### src/rtl/frame_gen_pkg.sv
// Shared types for the frame generator sequencer.
// Block-type tags, FSM state encoding and tag width.
package frame_gen_pkg;

  localparam int NB_TYPE = 3;

  localparam logic [NB_TYPE-1:0] BT_IDLE  = 3'd0;
  localparam logic [NB_TYPE-1:0] BT_START = 3'd1;
  localparam logic [NB_TYPE-1:0] BT_DATA  = 3'd2;
  localparam logic [NB_TYPE-1:0] BT_TERM  = 3'd3;
  localparam logic [NB_TYPE-1:0] BT_ERROR = 3'd4;

  typedef enum logic [1:0] {
    S_IDLE  = 2'd0,
    S_START = 2'd1,
    S_DATA  = 2'd2,
    S_TERM  = 2'd3
  } state_t;

endpackage

### src/rtl/frame_gen_len_counter.sv
// Loadable up-counter with terminal-count flag.
// o_tc is high once the count reaches limit-1; the count then saturates.
module frame_gen_len_counter #(
  parameter int            NB      = 16,
  parameter logic [NB-1:0] RST_LIM = '0
) (
  input  logic          i_clock,
  input  logic          i_reset,
  input  logic          i_load,
  input  logic [NB-1:0] i_limit,
  input  logic          i_inc,
  output logic          o_tc
);

  logic [NB-1:0] cnt;
  logic [NB-1:0] lim;

  always_ff @(posedge i_clock) begin
    if (i_reset) begin
      cnt <= '0;
      lim <= RST_LIM;
    end else if (i_load) begin
      cnt <= '0;
      lim <= i_limit;
    end else if (i_inc && !o_tc) begin
      cnt <= cnt + NB'(1);
    end
  end

  assign o_tc = (cnt == lim - NB'(1));

endmodule

### src/rtl/frame_gen_sequencer.sv
// Block-type sequencer for the PRBS frame generator.
// Optional error injection: define FRAME_GEN_ERR_INJ_EN.
module frame_gen_sequencer
  import frame_gen_pkg::*;
#(
  parameter int NB_LEN  = 16,
  parameter int NB_GAP  = 8,
  parameter int NB_FCNT = 32
) (
  input  logic               i_clock,
  input  logic               i_reset,
  input  logic               i_enable,
  input  logic               i_run,
  input  logic [NB_LEN-1:0]  i_frame_len,
  input  logic [NB_GAP-1:0]  i_gap_len,
`ifdef FRAME_GEN_ERR_INJ_EN
  input  logic               i_err_inject,
`endif
  output logic               o_data_enable,
  output logic [NB_TYPE-1:0] o_block_type,
  output logic               o_valid,
  output logic               o_busy,
  output logic [NB_FCNT-1:0] o_frame_count
);

  state_t            state;
  logic              data_tc;
  logic              gap_tc;
  logic [NB_GAP-1:0] gap_val;

  assign gap_val = (i_gap_len == '0) ? NB_GAP'(1) : i_gap_len;

  frame_gen_len_counter #(
    .NB      (NB_LEN),
    .RST_LIM ('0)
  ) u_data_cnt (
    .i_clock (i_clock),
    .i_reset (i_reset),
    .i_load  (i_enable && state == S_START),
    .i_limit (i_frame_len),
    .i_inc   (i_enable && state == S_DATA),
    .o_tc    (data_tc)
  );

  // Gap limit comes out of reset at 1 so the first START follows one IDLE.
  frame_gen_len_counter #(
    .NB      (NB_GAP),
    .RST_LIM (NB_GAP'(1))
  ) u_gap_cnt (
    .i_clock (i_clock),
    .i_reset (i_reset),
    .i_load  (i_enable && state == S_TERM),
    .i_limit (gap_val),
    .i_inc   (i_enable && state == S_IDLE),
    .o_tc    (gap_tc)
  );

`ifdef FRAME_GEN_ERR_INJ_EN
  logic armed;
  logic err_use;

  assign err_use = armed && i_enable && state == S_DATA;

  always_ff @(posedge i_clock) begin
    if (i_reset) begin
      armed <= 1'b0;
    end else if (err_use) begin
      armed <= 1'b0;
    end else if (i_err_inject) begin
      armed <= 1'b1;
    end
  end
`else
  localparam logic armed = 1'b0;
`endif

  always_ff @(posedge i_clock) begin
    if (i_reset) begin
      state         <= S_IDLE;
      o_block_type  <= BT_IDLE;
      o_data_enable <= 1'b0;
      o_valid       <= 1'b0;
      o_busy        <= 1'b0;
      o_frame_count <= '0;
    end else if (!i_enable) begin
      o_data_enable <= 1'b0;
      o_valid       <= 1'b0;
    end else begin
      o_valid       <= 1'b1;
      o_data_enable <= 1'b0;
      unique case (state)
        S_IDLE: begin
          o_block_type <= BT_IDLE;
          o_busy       <= 1'b0;
          if (gap_tc && i_run) state <= S_START;
        end
        S_START: begin
          o_block_type <= BT_START;
          o_busy       <= 1'b1;
          state        <= (i_frame_len == '0) ? S_TERM : S_DATA;
        end
        S_DATA: begin
          o_block_type  <= armed ? BT_ERROR : BT_DATA;
          o_busy        <= 1'b1;
          o_data_enable <= 1'b1;
          if (data_tc) state <= S_TERM;
        end
        S_TERM: begin
          o_block_type  <= BT_TERM;
          o_busy        <= 1'b1;
          o_frame_count <= o_frame_count + NB_FCNT'(1);
          state         <= S_IDLE;
        end
        default: state <= S_IDLE;
      endcase
    end
  end

endmodule

### config.mk
export PLATFORM = ihp-sg13g2
export DESIGN_NAME = frame_gen_sequencer
export DESIGN_NICKNAME = d
export VERILOG_FILES = /design/src/rtl/frame_gen_pkg.sv /design/src/rtl/frame_gen_len_counter.sv /design/src/rtl/frame_gen_sequencer.sv
export SDC_FILE = /design/constraint.sdc
export NUM_CORES = 1
export LEC_CHECK = 0
export BUFFER_PORTS_ARGS = -buffer_cell sg13g2_buf_2
export CAP_MARGIN = 10
export CORE_ASPECT_RATIO = 0.5
export CORE_MARGIN = 20
export CORE_UTILIZATION = 50
export CTS_BUF_LIST = sg13g2_buf_16
export CTS_CLUSTER_DIAMETER = 40
export DETAILED_ROUTE_END_ITERATION = 12
export PLACE_DENSITY_LB_ADDON = 0.15
export RECOVER_POWER = 100
export SYNTH_ARGS = -nofsm -noshare
export SYNTH_HDL_FRONTEND = slang
export SYNTH_SLANG_ARGS = --single-unit
### constraint.sdc
create_clock -name i_clock -period 2 [get_ports i_clock]
set_input_delay 0.5 -clock i_clock [delete_from_list [all_inputs] [get_ports i_clock]]
set_output_delay 0.5 -clock i_clock [all_outputs]
set_load 0.01 [all_outputs]
==> summary.md, run 1 <==
| Metric | Value |
|---|---|
| Status | complete, but fails checks |
| Failing checks | max-fanout violations |
| Synth warnings | 1 |
| Worst-margin pin slew | 301 ps |
| PortBufs | 64 |
| Site Rows | 24 |
| Combinational power share | between 4 and 5% |
| CTS H-tree depth | 4 |
| Mapped Area | 9120 um2 |
| Drt initial violations | 159 |
| Total GRT Usage | ~7.1% |
| Area after DPL | 10200 um2 |
| Post-Route WL | 15900 um |
| TritonCTS clock tree | done |
| WP data required | 2090 ps |
| Clock transition at path regs | 30 ps |
| # setup viols final | 0 |
| Power per cell area | 403 nW/um2 |
| Metal2 wire length | 9240 um |
| Buffer levels on the longest clock path | 2 |
| Fin. Hold Viols | 0 |
| Area growth syn-to-layout | 19.7% |
| NumNets Final | 766 |
| Metal2 Resource Use GR | 19.3% |
| Crit end category | flip-flop |
| Startpoint types | flip-flop |
| Die X | 231 um |
| WL Metal3 | between 6000 and 7000 um |
| Setup TNS | 0 ps |
| Tmin final | 1850 ps |
| Seq/Total Area, Yosys | 46.7% |
| Net Switching | approximately 0.7 mW |
| Syn avg cell area | 16.0 um2 |
| Max-fanout violation count | 1 |
| Maximum vdd drop | 0.00544 V |
| Die extent in y | 135 um |
| Setup CP Type | reg -> reg |
| Ports | 66 |
| Crit-path max cell delay | 280 ps |
| Syn Inst Count | 569 |
| CP Max Fanout | 8 |
| Leading area contributor after synthesis | dfrbpq_1 |
| Clock power frac | 40.9% |
| Full die area | 31300 um2 |
| Residual DRC count | 0 |
| Sw frac | 15.9% |
| Synth cell count leaders | dfrbpq_1, nand2_1, nor2_1 |
| Vias/cell | 5.42 |
| Global route overflow | 0 |
| Cell with the largest stage delay on the worst path | or4_2 |
| Leakage power | 449 nW |
| DRT Pass-1 Iters | 4 |
| Internal Pwr Total | 3.71 mW |
| Share of power burned in registers | 54.4% |
| Most numerous cell in the Yosys netlist | dfrbpq_1 |
| Pin count of the biggest net entering global routing | 17 |
| Gp weighted congestion | 0.523 |
| CTS hold repair buffers | 0 |
| Tcrit/Tclk final | 92.4% |
| Layout cell share with drive strength beyond 1 | 8.72% |
| Primary FF master, synth | dfrbpq_1 |
| CTS Root Cell | buf_16 |
| Ranking of synthesized cells by area | dfrbpq_1, nand2_1, xnor2_1 |
| Worst skew pair latency | 220 ps |
| Critical path cell sequence | buf_1, or4_2, nor4_1, a21oi_1, a221oi_1, nand4_1, o21ai_1, buf_8, buf_1, or3_2, a21oi_1 |
| Antenna Violating Nets Remaining | 0 |
| Crit path DAT | 1940 ps |
| Metal3 Usage GRT | 10.4% |
| Cell variety after synth | 36 |
| GR peak layer | Metal2 |
| Via Count | 4038 |
| First-pass GRT wire length | 26200 um |
| Fillers | 923 |
| Fin Clk Skew | approximately 4.7 ps |
| Tapcell count | 0 |
| MaxCap Viol Count | 0 |
| Design area | roughly 11000 um2 |
| RSZ-0062 raised after global routing | no |
| Vias in the first global route | 4168 |
| Fmax | roughly 540 MHz |
| Area share of the largest cell type after synthesis | 46.7% |
| Routing usage on Metal4 | 0% |
| CTS sink cnt | 87 |
| Seq cells post-synth | 87 |
| Diodes inserted | 0 |
| Initial antenna violation count | 0 |
| Relative slew slack | a little under 90% |
| Core area | 17300 um2 |
| Number of buffers created by CTS | 17 |
| Initial Utilization | 52.7% |
| Hold slack | 303 ps |
| Hold Crit Class | reg -> reg |
| Metal4 routed WL | 257 um |
| Post-detailed-route wirelength per cell | 21.3 um |
| Dpl hpwl | 12400 um |
| Final slew viol count | 0 |
## what timing repair did
action | in CTS | in global routing
endpoints found under the setup margin | 0 | 3
hold endpoints to repair | 0 | 0
resized for setup | 0 | 1
setup buffers | 0 | 1
## cell type report
cell class | count | area, um2 | share of cell area [%]
sequential | 87 | 4260 | 39.0
multi-input combinational | 412 | 4190 | 38.4
timing repair buffer | 111 | 887 | 8.13
clock buffer | 17 | 771 | 7.06
tie | 88 | 639 | 5.85
inverter | 21 | 114 | 1.05
clock inverter | 9 | 49.0 | 0.449
## cells in the final DEF (no fill, tap or decap), types with 3 or more instances in the layout
cell	count
xnor2_1	34
nor3_1	10
nor2_1	66
a221oi_1	4
tiehi	87
inv_1	30
o21ai_1	22
mux2_1	6
and3_1	9
a21o_1	3
xor2_1	26
nand3_1	21
or3_2	12
a21oi_1	46
nor4_1	16
nand2_1	69
nand3b_1	5
nand2b_1	12
dfrbpq_1	87
or4_1	4
nand4_1	13
and2_1	12
nor2b_1	4
buf_16	17
and4_1	7
buf_1	82
buf_2	27
## state kept, by name, summed over array words and instances (netlist names)
signal	cells
u_data_cnt.cnt	16
u_gap_cnt.lim	8
o_busy	1
o_frame_count	32
o_data_enable	1
o_block_type	2
state	2
u_gap_cnt.cnt	8
o_valid	1
u_data_cnt.lim	16
## power groups by stage
stage	clock [mW]	combinational (mW)	sequential (mW)
3_5_place_dp	0	0.199	2.42
5_1_grt	1.91	0.232	2.40
3_3_place_gp	0	0.196	2.42
2_1_floorplan	0	0.153	2.41
6_report	1.80	0.205	2.40
4_1_cts	1.84	0.201	2.40
## routing by layer
layer   vias up  share of wire (%)
Metal1     2238                  -
Metal5        -                  0
Metal2     1746                 58
Metal3       54                 40
Metal4        0                1.6
## critical path: cells and delay by family (launching register included)
family	cells	cell delay [ps]
compound gates	4	440
simple gates	4	730
buf+inv	3	370
flops	1	180
## worst paths after layout
| kind | end | slack (ps) | start | depth (start not counted) |
|---|---|---|---|---|
| max | u_data_cnt.cnt[8]$_SDFFE_PP0P_ | 150 | u_data_cnt.lim[2]$_SDFFE_PP0P_ | 11 |
| max reg2reg | u_data_cnt.cnt[8]$_SDFFE_PP0P_ | 150 | u_data_cnt.lim[2]$_SDFFE_PP0P_ | 11 |
| min | o_block_type[0]$_SDFFE_PP0P_ | 300 | o_block_type[0]$_SDFFE_PP0P_ | 2 |
| min reg2reg | o_block_type[0]$_SDFFE_PP0P_ | 300 | o_block_type[0]$_SDFFE_PP0P_ | 2 |
## stage by stage
stage,setup WS (ps),cells,power (mW),utilization (%)
finish,152,745,4.40,63.1
global route,1.82,745,4.54,63.1
CTS,143,744,4.43,63.5
detailed placement,5.82,718,2.61,58.8
global placement,38.1,718,2.61,58.8
floorplan,54.3,655,2.56,-
## cell families after synthesis
| logic type | Yosys count | share of synthesized area, % |
|---|---|---|
| buf+inv | 68 | 7.12 |
| simple gates | 269 | 27.2 |
| other cells | 2 | 0.159 |
| xor+xnor | 60 | 9.55 |
| compound gates | 77 | 8.06 |
| flops | 87 | 46.7 |
| mux | 6 | 1.19 |
No activity file was read; power rests on OpenSTA's default activity.
==> run 2, diff against run 1 <==
- BUFFER_PORTS_ARGS: -buffer_cell sg13g2_buf_2 -> -buffer_cell sg13g2_buf_4
==> summary.md, run 2 (same netlist as run 1, synthesis figures left out) <==
| Metric | Value |
|---|---|
| Crit path depth | 11 |
| Reg2Reg Depth | 11 |
| CTS Root Cell | buf_16 |
| Worst R2R Start | u_data_cnt.lim[6]$_SDFFE_PP0P_ |
| Top reg by flops | o_frame_count |
| Worst skew pair latency | 210 ps |
| Critical path cell sequence | buf_1, or4_1, nor4_1, a21oi_1, a221oi_1, nand4_1, o21ai_1, buf_8, buf_2, or3_2, a21oi_1 |
| Buffer levels on the longest clock path | 2 |
| Tapcell count | 0 |
| Combinational power share | 4.8% |
| CP startpoint | u_data_cnt.lim[6]$_SDFFE_PP0P_ |
| Pin count of the biggest net entering global routing | 17 |
| Dpl hpwl | 12000 um |
| Clock transition at path regs | 20 ps |
| Internal Pwr Total | 3.71 mW |
| Full die area | 31300 um2 |
| Global route overflow | 0 |
| Status | complete, but fails checks |
| NumNets Final | 758 |
| Gp weighted congestion | 0.524 |
| Initial Utilization | 52.7% |
| Top Family by Delay on Critical Path | simple AND/OR/NAND/NOR gates |
| Residual DRC count | 0 |
| Layout Cells excl Fill | 737 |
| Net Switching | between 0.6 and 0.7 mW |
| Leakage power | about 440 nW |
| Maximum vdd drop | 0.0127 V |
| Startpoint types | flip-flop |
| Hold Crit Class | reg -> reg |
| Bufs and invs on worst path | 3 |
| Crit end category | flip-flop |
| Most frequent cells in the layout | dfrbpq_1, tiehi, nand2_1 |
| Fmax | 544 MHz |
| Vias in the first global route | ~4200 |
| Vias/cell | 5.34 |
| Setup CP Type | reg -> reg |
| Ports | 66 |
| Number of buffers created by CTS | 17 |
| Die extent in y | 135 um |
| Biggest regs | o_frame_count (32), u_data_cnt.cnt (16), u_data_cnt.lim (16) |
| Diodes inserted | 0 |
| CTS sink cnt | between 80 and 90 |
| Sw frac | between 15 and 20% |
| Initial antenna violation count | 0 |
| Max reg flops | 32 |
| Failing checks | max-fanout violations |
| Tcrit/Tclk final | 91.9% |
| Tmin final | 1840 ps |
| Post-Route WL | 15500 um |
| Post-detailed-route wirelength per cell | 21.0 um |
| Antenna Violating Nets Remaining | 0 |
| Crit path DAT | 1930 ps |
| Crit-path max cell delay | 250 ps |
| Worst R2R Setup Slack | 160 ps |
| Drt initial violations | 178 |
| Relative slew slack | between 80% and 90% |
| Site Rows | 24 |
| HP Start | o_block_type[0]$_SDFFE_PP0P_ |
| Cell with the largest stage delay on the worst path | or4_1 |
| Placed insts | 710 |
| Total GRT Usage | 6.84% |
| Fin. Hold Viols | 0 |
| Max-fanout violation count | 1 |
| CP Max Fanout | 8 |
| CTS H-tree depth | 4 |
| PortBufs | 64 |
| Crit path to | u_data_cnt.cnt[3]$_SDFFE_PP0P_ |
| TritonCTS clock tree | done |
| MaxCap Viol Count | 0 |
| Via Count | 3933 |
| Area after DPL | 10400 um2 |
| Most frequent CP cell | a21oi_1 |
| Fin Clk Skew | 3.56 ps |
| WP data required | 2090 ps |
| First-pass GRT wire length | 25400 um |
| Design area | 11100 um2 |
| Layout cell share with drive strength beyond 1 | 8.82% |
| Die X | 231 um |
| Final slew viol count | 0 |
| Share of power burned in registers | 54.4% |
| DRT Pass-1 Iters | 4 |
| Core area | 17300 um2 |
| Area growth syn-to-layout | 21.9% |
| Worst-margin pin slew | 282 ps |
| Power per cell area | 397 nW/um2 |
| # setup viols final | 0 |
| Clock power frac | 40.8% |
| Worst r2r dst | u_data_cnt.cnt[3]$_SDFFE_PP0P_ |
## run 2: cell count changes in the layout (fill, tap and decap cells not counted), sizes merged
cell         change
buf             -27
dlygate4sd2     +19
## run 2: metrics by stage
step,power [mW],setup slack [ps],setup TNS [ps],hold slack (ps),utilization [%]
2_1_floorplan,2.56,54.3,0,278,-
5_1_grt,4.54,-2.27,-2.27,324,64.3
4_1_cts,4.44,153,0,305,65.2
3_5_place_dp,2.63,26.0,0,298,60.4
3_3_place_gp,2.62,51.6,0,297,60.4
6_report,4.41,163,0,306,64.3
## run 2: layer usage
layer	share of wire [%]	GRT usage, %	wire, um
Metal2	58	18.5	9020
Metal4	0.80	0	123
Metal5	0	0	0
Metal3	41	10.1	6310
## run 2: worst reg2reg max path, stage by stage (launching register included)
cell	delay, ps
dfrbpq_1	190
buf_1	130
or4_1	250
nor4_1	160
a21oi_1	70
a221oi_1	170
nand4_1	170
o21ai_1	170
buf_8	120
buf_2	120
or3_2	120
a21oi_1	50
## run 2: repair_timing
item,CTS,global route
hold buffers,0,0
setup buffers,0,1
setup endpoints to repair,0,8
hold endpoints to repair,0,0
resized for setup,0,1
## run 2: power groups by stage
| stage | Clock (mW) | Sequential, mW | Combinational [mW] |
|---|---|---|---|
| global route | 1.90 | 2.40 | 0.238 |
| floorplan | 0 | 2.41 | 0.153 |
| CTS | 1.83 | 2.40 | 0.211 |
| global placement | 0 | 2.42 | 0.205 |
| detailed placement | 0 | 2.42 | 0.210 |
| finish | 1.80 | 2.40 | 0.213 |
## run 2: worst min-delay path by stage
stage / slack, ps / cells after the start / endpoint
after global routing: 320 / 2 / o_block_type[0]$_SDFFE_PP0P_
after global placement: 300 / 2 / u_gap_cnt.lim[6]$_SDFFE_PP0P_
final: 310 / 2 / o_block_type[0]$_SDFFE_PP0P_
after CTS: 310 / 2 / u_gap_cnt.lim[6]$_SDFFE_PP0P_
after floorplan: 280 / 2 / u_gap_cnt.lim[6]$_SDFFE_PP0P_
after detailed placement: 300 / 2 / u_gap_cnt.lim[6]$_SDFFE_PP0P_
## run 2: cell type report
| class | count | area [um2] |
|---|---|---|
| fillers | 899 | 6170 |
| flip-flops and latches | 87 | 4260 |
| multi-input cells | 412 | 4190 |
| repair buffers | 103 | 1090 |
| clock buffers | 17 | 771 |
| tie cells | 88 | 639 |
| inverters | 21 | 114 |
| clock inverters | 9 | 49.0 |
==> run 3, diff against run 2 <==
- CELL_PAD_IN_SITES_DETAIL_PLACEMENT: unset -> 1
- CELL_PAD_IN_SITES_GLOBAL_PLACEMENT: unset -> 2
- CORE_UTILIZATION: 50 -> 35
- PLACE_DENSITY: unset -> 0.8
- PLACE_DENSITY_LB_ADDON: 0.15 -> unset
==> summary.md, run 3 (same netlist as run 1, synthesis figures left out) <==
| Metric | Value |
|---|---|
| Status | complete, but fails checks |
| Failing checks | max-fanout violations |
| Ports | 66 |
| WP data required | 2100 ps |
| Area after DPL | 10500 um2 |
| Die X | 268 um |
| Crit end category | flip-flop |
| # setup viols final | 0 |
| PortBufs | 64 |
| Fin Clk Skew | 8.04 ps |
| Max-fanout violation count | 1 |
| Tcrit/Tclk final | between 90 and 100% |
| Startpoint types | flip-flop |
| Max reg flops | 32 |
| Initial Utilization | roughly 36% |
| Multi-input gate area | 4200 um2 |
| Maximum vdd drop | 0.00977 V |
| Die extent in y | 154 um |
| CTS sink cnt | 87 |
| RSZ-0062 raised after global routing | no |
| Dpl hpwl | 13800 um |
| Fillers | 1765 |
| Bufs and invs on worst path | 3 |
| Biggest regs | o_frame_count (32), u_data_cnt.cnt (16), u_data_cnt.lim (16) |
| Number of buffers created by CTS | 17 |
| Power per cell area | 398 nW/um2 |
| Most frequent cells in the layout | dfrbpq_1, tiehi, nand2_1 |
| WL Metal3 | ~6900 um |
| Vias/cell | 5.40 |
| Initial antenna violation count | 0 |
| Crit-path max cell delay | 260 ps |
| Layout cell share with drive strength beyond 1 | 9.25% |
| Drt initial violations | 134 |
| Via Count | around 4000 |
| CP Max Fanout | 8 |
| Metal2 wire length | roughly 11000 um |
| MaxCap Viol Count | 0 |
| Tmin final | 1820 ps |
| Critical path cell sequence | buf_1, or4_1, nor4_1, a21oi_1, a221oi_1, nand4_1, o21ai_1, buf_8, buf_2, or3_2, a21oi_1 |
| Gp weighted congestion | 0.489 |
| Relative slew slack | roughly 90% |
| Buffer levels on the longest clock path | 2 |
| FF/Latch Area | 4260 um2 |
| First-pass GRT wire length | 28400 um |
| Metal4 routed WL | 149 um |
| Antenna Violating Nets Remaining | 0 |
| Setup CP Type | reg -> reg |
| Core area | 25000 um2 |
| Diodes inserted | 0 |
| Worst R2R Setup Slack | 180 ps |
| Post-Route WL | 17700 um |
| Design area | 11200 um2 |
| Pin count of the biggest net entering global routing | 17 |
| Setup TNS | 0 ps |
| NumNets Final | about 770 |
| Leakage power | roughly 850 nW |
| HP Start | o_block_type[0]$_SDFFE_PP0P_ |
| TritonCTS clock tree | done |
| Worst skew pair latency | 220 ps |
| CTS hold repair buffers | 0 |
| Top reg by flops | o_frame_count |
| Cell with the largest stage delay on the worst path | or4_1 |
| Worst-margin pin slew | 309 ps |
| Final slew viol count | 0 |
| CP startpoint | u_data_cnt.lim[6]$_SDFFE_PP0P_ |
| Worst R2R Start | u_data_cnt.lim[6]$_SDFFE_PP0P_ |
| Most frequent CP cell | a21oi_1 |
| Site Rows | 29 |
| Hold Crit Class | reg -> reg |
| Tapcell count | 0 |
| Fmax | 549 MHz |
| Top Family by Delay on Critical Path | simple AND/OR/NAND/NOR gates |
| Area growth syn-to-layout | 22.5% |
| Crit path DAT | 1920 ps |
| Residual DRC count | 0 |
| Global route overflow | 0 |
| CTS Root Cell | buf_16 |
| Final standard cell utilization of the core | 44.7% |
| DRT Pass-1 Iters | 4 |
| CTS H-tree depth | 4 |
| Vias in the first global route | 4382 |
| Full die area | slightly above 40000 um2 |
| Total GRT Usage | under 10% |
| Post-detailed-route wirelength per cell | 23.8 um |
| Clock transition at path regs | 20 ps |
| Fin. Hold Viols | 0 |
-- run 3: cell count changes in the layout (fill, tap and decap cells not counted) --
| cell | delta |
|---|---|
| buf_1 | +10 |
| dlygate4sd2_1 | -4 |
| buf_2 | +2 |
| buf_4 | +1 |
| nor2_1 | +1 |
| nor2_2 | -1 |
| nor2b_1 | -1 |
| nor2b_2 | +1 |
| nor4_1 | -1 |
| nor4_2 | +1 |
-- run 3: path summary, 6_finish.rpt --
check                                        end  cells after the start
hold reg to reg     o_block_type[0]$_SDFFE_PP0P_                      2
hold / removal      o_block_type[0]$_SDFFE_PP0P_                      2
setup reg to reg  u_data_cnt.cnt[4]$_SDFFE_PP0P_                     11
setup / recovery  u_data_cnt.cnt[4]$_SDFFE_PP0P_                     11
-- run 3: where the power goes --
part | switching (mW) | total (mW) | internal (mW)
clock | 0.594 | 1.83 | 1.24
sequential | 0.0146 | 2.40 | 2.38
combinational | 0.126 | 0.221 | 0.0942
total | 0.735 | 4.45 | 3.72
-- run 3: worst min-delay path: stages, from the launching register on --
cell and delay (ps):
dfrbpq_1 170, nand2b_1 40, a21oi_1 60
-- run 3: timing repair --
action / in CTS / in global routing
gates resized for setup: 0 / 1
endpoints found under the setup margin: 0 / 16
setup buffers: 0 / 1
-- run 3: cell type report --
cell class	instances	share of cell area, %
clock buffers	17	6.90
clock inverters	9	0.438
inverters	21	1.02
multi-input cells	412	37.6
flip-flops and latches	87	38.1
tie cells	88	5.72
repair buffers	112	10.2
-- run 3: per-layer routing --
| metal | GRT usage (%) | part of all wire [%] | vias to the layer above |
|---|---|---|---|
| Metal5 | 0 | 0.011 | - |
| Metal1 | - | - | 2248 |
| Metal3 | 8.39 | 39 | 25 |
| Metal4 | 0 | 0.84 | 2 |
| Metal2 | 15.9 | 60 | 1753 |
-- run 3: per-stage QoR --
stage	cells	hold slack (ps)	setup WS, ps	total power [mW]
floorplan	655	278	54.3	2.56
global placement	719	293	42.3	2.63
detailed placement	719	307	6.46	2.64
CTS	745	314	10.3	4.51
global route	746	331	5.88	4.60
finish	746	307	180	4.45
